$ cat config.mk
export PLATFORM = asap7
export DESIGN_NAME = input_frame_sampler
export DESIGN_NICKNAME = d
export VERILOG_FILES = /design/src/rtl/game_pkg.sv /design/src/rtl/key_debouncer.sv /design/src/rtl/input_frame_sampler.sv
export SDC_FILE = /design/constraint.sdc
export NUM_CORES = 1
export LEC_CHECK = 0
export BUFFER_PORTS_ARGS = -buffer_cell BUFx2_ASAP7_75t_R
export CORE_MARGIN = 1.2
export CORE_UTILIZATION = 50
export CORNER = TC
export DETAILED_ROUTE_END_ITERATION = 10
export PLACE_DENSITY_LB_ADDON = 0.1
export SLEW_MARGIN = 40
export SYNTH_ARGS = -nofsm -noshare
export SYNTH_HDL_FRONTEND = slang
export SYNTH_SLANG_ARGS = --single-unit
$ cat constraint.sdc
# times in ps, capacitances in fF
create_clock -name CLOCK -period 960 [get_ports CLOCK]
set_input_delay 288 -clock CLOCK [delete_from_list [all_inputs] [get_ports CLOCK]]
set_output_delay 288 -clock CLOCK [all_outputs]
set_load 2 [all_outputs]
$ cat src/rtl/game_pkg.sv
// Shared key indices, default frame/debounce constants and counter widths
// used by the input sampling path.
package game_pkg;

   localparam int KEY_IDX_LEFT   = 0;
   localparam int KEY_IDX_RIGHT  = 1;
   localparam int KEY_IDX_ATTACK = 2;
   localparam int NUM_KEYS       = 3;

   localparam int unsigned FRAME_DIV_DEFAULT    = 833333;
   localparam int unsigned DEBOUNCE_CYC_DEFAULT = 500000;

   localparam int FRAME_CNT_W = 24;
   localparam int DEB_CNT_W   = 20;

   typedef logic [NUM_KEYS-1:0] key_vec_t;

endpackage

$ cat src/rtl/key_debouncer.sv
// Two-flop synchronizer for one active-low button, followed by a stable-count
// debouncer producing an active-high debounced level.
module key_debouncer
   import game_pkg::*;
#(
   parameter int unsigned DEBOUNCE_CYC = DEBOUNCE_CYC_DEFAULT
) (
   input  logic clk,
   input  logic rst,
   input  logic key_raw_n,
   output logic level
);

   localparam logic [DEB_CNT_W-1:0] DEB_LAST = DEB_CNT_W'(DEBOUNCE_CYC - 1);

   logic                 sync1_reg;
   logic                 sync2_reg;
   logic                 level_reg;
   logic [DEB_CNT_W-1:0] cnt_reg;
   logic                 pressed;

   assign pressed = ~sync2_reg;
   assign level   = level_reg;

   // Released state is 1 on the active-low synchronizer chain.
   always_ff @(posedge clk or posedge rst) begin
      if (rst) begin
         sync1_reg <= 1'b1;
         sync2_reg <= 1'b1;
         level_reg <= 1'b0;
         cnt_reg   <= '0;
      end else begin
         sync1_reg <= key_raw_n;
         sync2_reg <= sync1_reg;
         if (pressed == level_reg) begin
            cnt_reg <= '0;
         end else if (cnt_reg == DEB_LAST) begin
            level_reg <= pressed;
            cnt_reg   <= '0;
         end else begin
            cnt_reg <= cnt_reg + 1'b1;
         end
      end
   end

endmodule

$ cat src/rtl/input_frame_sampler.sv
// Debounces three buttons and latches them once per game frame as key commands.
// Define INPUT_ATTACK_EDGE_EN to make KEY_ATTACK a one-frame press edge.
module input_frame_sampler
   import game_pkg::*;
#(
   parameter int unsigned FRAME_DIV    = FRAME_DIV_DEFAULT,
   parameter int unsigned DEBOUNCE_CYC = DEBOUNCE_CYC_DEFAULT
) (
   input  logic       CLOCK,
   input  logic       RESET,
   input  logic [2:0] KEY_RAW_N,
   output logic       FRAME_TICK,
   output logic       FRAME_CLK,
   output logic       KEY_LEFT,
   output logic       KEY_RIGHT,
   output logic       KEY_ATTACK
);

   localparam logic [FRAME_CNT_W-1:0] FRAME_LAST = FRAME_CNT_W'(FRAME_DIV - 1);
   localparam logic [FRAME_CNT_W-1:0] HALF_PRE   = FRAME_CNT_W'(FRAME_DIV / 2 - 1);

   key_vec_t               level;
   key_vec_t               sticky_reg;
   key_vec_t               sticky_next;
   key_vec_t               sample;
   logic [FRAME_CNT_W-1:0] frame_cnt_reg;
   logic                   frame_clk_reg;
   logic                   frame_tick;
   logic                   key_left_reg;
   logic                   key_right_reg;
   logic                   key_attack_reg;
   logic                   key_attack_next;

   genvar gi;
   generate
      for (gi = 0; gi < NUM_KEYS; gi++) begin : g_key
         key_debouncer #(
            .DEBOUNCE_CYC (DEBOUNCE_CYC)
         ) u_key_debouncer (
            .clk       (CLOCK),
            .rst       (RESET),
            .key_raw_n (KEY_RAW_N[gi]),
            .level     (level[gi])
         );
      end
   endgenerate

   assign frame_tick = (frame_cnt_reg == FRAME_LAST);

   always_ff @(posedge CLOCK or posedge RESET) begin
      if (RESET) begin
         frame_cnt_reg <= '0;
         frame_clk_reg <= 1'b0;
      end else begin
         if (frame_tick) begin
            frame_cnt_reg <= '0;
            frame_clk_reg <= 1'b0;
         end else begin
            frame_cnt_reg <= frame_cnt_reg + 1'b1;
            if (frame_cnt_reg == HALF_PRE) begin
               frame_clk_reg <= 1'b1;
            end
         end
      end
   end

   // Sticky catches presses shorter than a frame; reloading with the current
   // level at the tick keeps a held key alive into the next frame.
   always_comb begin
      sample      = sticky_reg | level;
      sticky_next = frame_tick ? level : (sticky_reg | level);
   end

`ifdef INPUT_ATTACK_EDGE_EN
   logic attack_prev_reg;

   always_ff @(posedge CLOCK or posedge RESET) begin
      if (RESET) begin
         attack_prev_reg <= 1'b0;
      end else if (frame_tick) begin
         attack_prev_reg <= sample[KEY_IDX_ATTACK];
      end
   end

   assign key_attack_next = sample[KEY_IDX_ATTACK] & ~attack_prev_reg;
`else
   assign key_attack_next = sample[KEY_IDX_ATTACK];
`endif

   always_ff @(posedge CLOCK or posedge RESET) begin
      if (RESET) begin
         sticky_reg     <= '0;
         key_left_reg   <= 1'b0;
         key_right_reg  <= 1'b0;
         key_attack_reg <= 1'b0;
      end else begin
         sticky_reg <= sticky_next;
         if (frame_tick) begin
            // Opposing directions cancel each other out.
            key_left_reg   <= sample[KEY_IDX_LEFT] & ~sample[KEY_IDX_RIGHT];
            key_right_reg  <= sample[KEY_IDX_RIGHT] & ~sample[KEY_IDX_LEFT];
            key_attack_reg <= key_attack_next;
         end
      end
   end

   assign FRAME_TICK = frame_tick;
   assign FRAME_CLK  = frame_clk_reg;
   assign KEY_LEFT   = key_left_reg;
   assign KEY_RIGHT  = key_right_reg;
   assign KEY_ATTACK = key_attack_reg;

endmodule

==> flow_summary.toml <==
[cells_and_area]
largest_register_ffs = 60
layoutNonFillerInstCount = 636
final_cell_area_um2 = 78.9
fin_util_pct = 57.7
fill_cells = 728
area_delta_synth_final_pct = 12.8
drive_gt1_share_pct = 17.1
finalNetCount = 550
n_antenna_cell = 0
most-common-layout-cells = "DFFASRHQNx1 (100), TIEHIx1 (100), AND3x1 (60)"

[setup_path]
r2r-end = "frame_cnt_reg[23]"
critPathKind = "register to primary output"
cp_slowest_cell = "DFFASRHQNx1"
cpPeakStageDelay_ps = 79
worstPathArrival_ps = 303
critPathRequiredTime_ps = 672
reg2reg_from = "frame_cnt_reg[0]"
critPathCaptureType = "primary output"
startpoint_type = "register"
crit_top_cell = "AND5x1"
reg2reg_slack_ps = 592
reg2reg_depth = 5
worstPathCellList = "NOR2x1 > AND5x1 > AND5x1 > AND4x1 > BUFx2"
path_max_fanout = 4

[drt]
m2_length_um = 425
wirelength_um = 1070
vias = 4353
wl_per_cell_um = 1.68
viasPerCell = 6.84
ant_nets = 0
wl_m3_um = 551
drt_iter0_drc = 164
wl_m4_um = 78
drc = 0
drt_first_pass_iters = 3

[flow_run]
drv_cap = 0

[global_routing]
track_usage_pct = 6.99
grt_pass1_vias = 4015
grt_start_max_net_pins = 61
grt_pass1_wl_um = 1860
overflow = 0

[power]
peakVddDrop_v = 0.000987
cellPowerDensity_nw_per_um2 = 1970
power.static_leakage_nw = 51.3

[timing]
setup_violations = 0
maxSlewHeadroom_pct = 58.7
tightest_slew_ps = 132
final.period_utilization_pct = 61.6
rsz0062_at_grt = "false"
hold_viol = 0
tns_ps = 0
clock.fmax_ghz = 1.69
clock_skew_ps = 4.74
timing_max_transition_violations_final = 0
min_period_ps = 591

[synth]
ys.flop_type = "DFFASRHQNx1"
syn_area_um2 = 70.0
ys_async_sr_fraction_pct = 100
syn_avg_cell_area_um2 = 0.160
yosysWarnings = 1
synth.yosys.seq_area_share_pct = 54.2
syn_inst = 438
yosysUniqueCellTypes = 24
ys_ff_latch = 100

[status]
status = "complete, no violations"

[clock_tree]
cts_sinks = 100
ctsRootBufferMaster = "BUFx4"
h-tree-depth = 3
postCtsSetupRepairBufs = 0
post_cts_resized = 0
cts_tree = "done"
cts_made_buffers = 9
clk_latency_ps = 67
postCtsHoldBufs = 0
clockBufferDepth = 2
cts.clk_slew.worst_paths_ps = 30

[min_path]
min-delay-start = "g_key[2].u_key_debouncer.sync1_reg"
hold_path_depth = 1
min_path_type = "register to register"
worstHoldEndpoint = "g_key[2].u_key_debouncer.sync2_reg"

[floorplanning]
die_w_um = 14.2
fp.dieH_um = 14.2
ios = 10
start_util_pct = 51.2
dieArea_um2 = 202
row_count = 43
core_area_um2 = 137

[placement]
placed_area_um2 = 76.3
dp_hpwl_um = 741
port_buffers = 9
place_congestion = 0.530
place_inst = 618
## stage by stage
stage | worst slack [ps] | hold slack [ps] | power (mW)
3_5_place_dp | 445 | 47.9 | 0.0852
4_1_cts | 366 | 46.3 | 0.156
2_1_floorplan | 282 | 46.6 | 0.0840
5_1_grt | 356 | 47.3 | 0.162
3_3_place_gp | 444 | 48.0 | 0.0851
6_report | 369 | 45.5 | 0.155
## layout make-up
cell class / instances / area, um^2 / area share, %
inverters: 26 / 1.17 / 1.48
clock buffers: 11 / 1.33 / 1.68
tie cells: 100 / 4.37 / 5.54
well taps: 86 / 2.51 / 3.18
multi-input cells: 296 / 29.6 / 37.5
repair buffers: 12 / 1.30 / 1.64
flip-flops and latches: 100 / 37.9 / 48.0
clock inverters: 5 / 0.714 / 0.905
## critical path, delay by kind of cell, from the launching register on
kind                   cells  cell delay, ps
buffers and inverters      1              22
and+or+nand+nor            4             135
DFF                        1              79
## synth_stat cells, drive strengths merged, types with 4 or more instances
| library cell | instances | area [um^2] |
|---|---|---|
| AND2 | 20 | 1.75 |
| AND3 | 60 | 5.25 |
| AND4 | 11 | 1.12 |
| AND5 | 7 | 0.816 |
| BUF | 15 | 1.25 |
| DFFASRHQN | 100 | 37.9 |
| INV | 26 | 1.14 |
| NAND2 | 46 | 4.02 |
| NOR2 | 8 | 0.700 |
| OA21 | 5 | 0.510 |
| OAI21 | 24 | 2.80 |
| OR2 | 14 | 1.22 |
| OR3 | 36 | 3.15 |
| OR4 | 26 | 2.65 |
| OR5 | 7 | 0.816 |
| XNOR2 | 4 | 0.642 |
| XOR2 | 20 | 3.21 |
## report_power, final
part	switching, mW	internal, mW	leakage [nW]
clock network	0.0431	0.0288	2.30
registers	0.00150	0.0717	14.6
logic	0.00716	0.00305	34.3
total	0.0518	0.104	51.3
## per-layer routing
metal	GRT usage, %	vias to the layer above	part of all wire [%]
M1	-	1640	-
M2	16.3	2519	40
M3	14.0	180	52
M4	2.60	14	7.3
M5	1.29	0	1.2
M6	0	0	0
M7	0	-	0
## worst max path at each step
stage          slack [ps]                                  to              from
3_3_place_gp          444                          FRAME_TICK  frame_cnt_reg[8]
6_report              369                          FRAME_TICK  frame_cnt_reg[8]
5_1_grt               356                          FRAME_TICK  frame_cnt_reg[8]
3_5_place_dp          445                          FRAME_TICK  frame_cnt_reg[8]
4_1_cts               366                          FRAME_TICK  frame_cnt_reg[8]
2_1_floorplan         282  g_key[0].u_key_debouncer.sync1_reg             RESET
## cell families after synthesis
| kind of cell | Yosys count | synth area share [%] |
|---|---|---|
| and+or+nand+nor | 237 | 31.2 |
| DFF | 100 | 54.2 |
| AOI/OAI and AO/OA | 35 | 5.65 |
| buffers and inverters | 41 | 3.42 |
| other | 1 | 0.0625 |
| xor gates and xnor gates | 24 | 5.50 |
No activity file was read; power rests on OpenSTA's default activity.
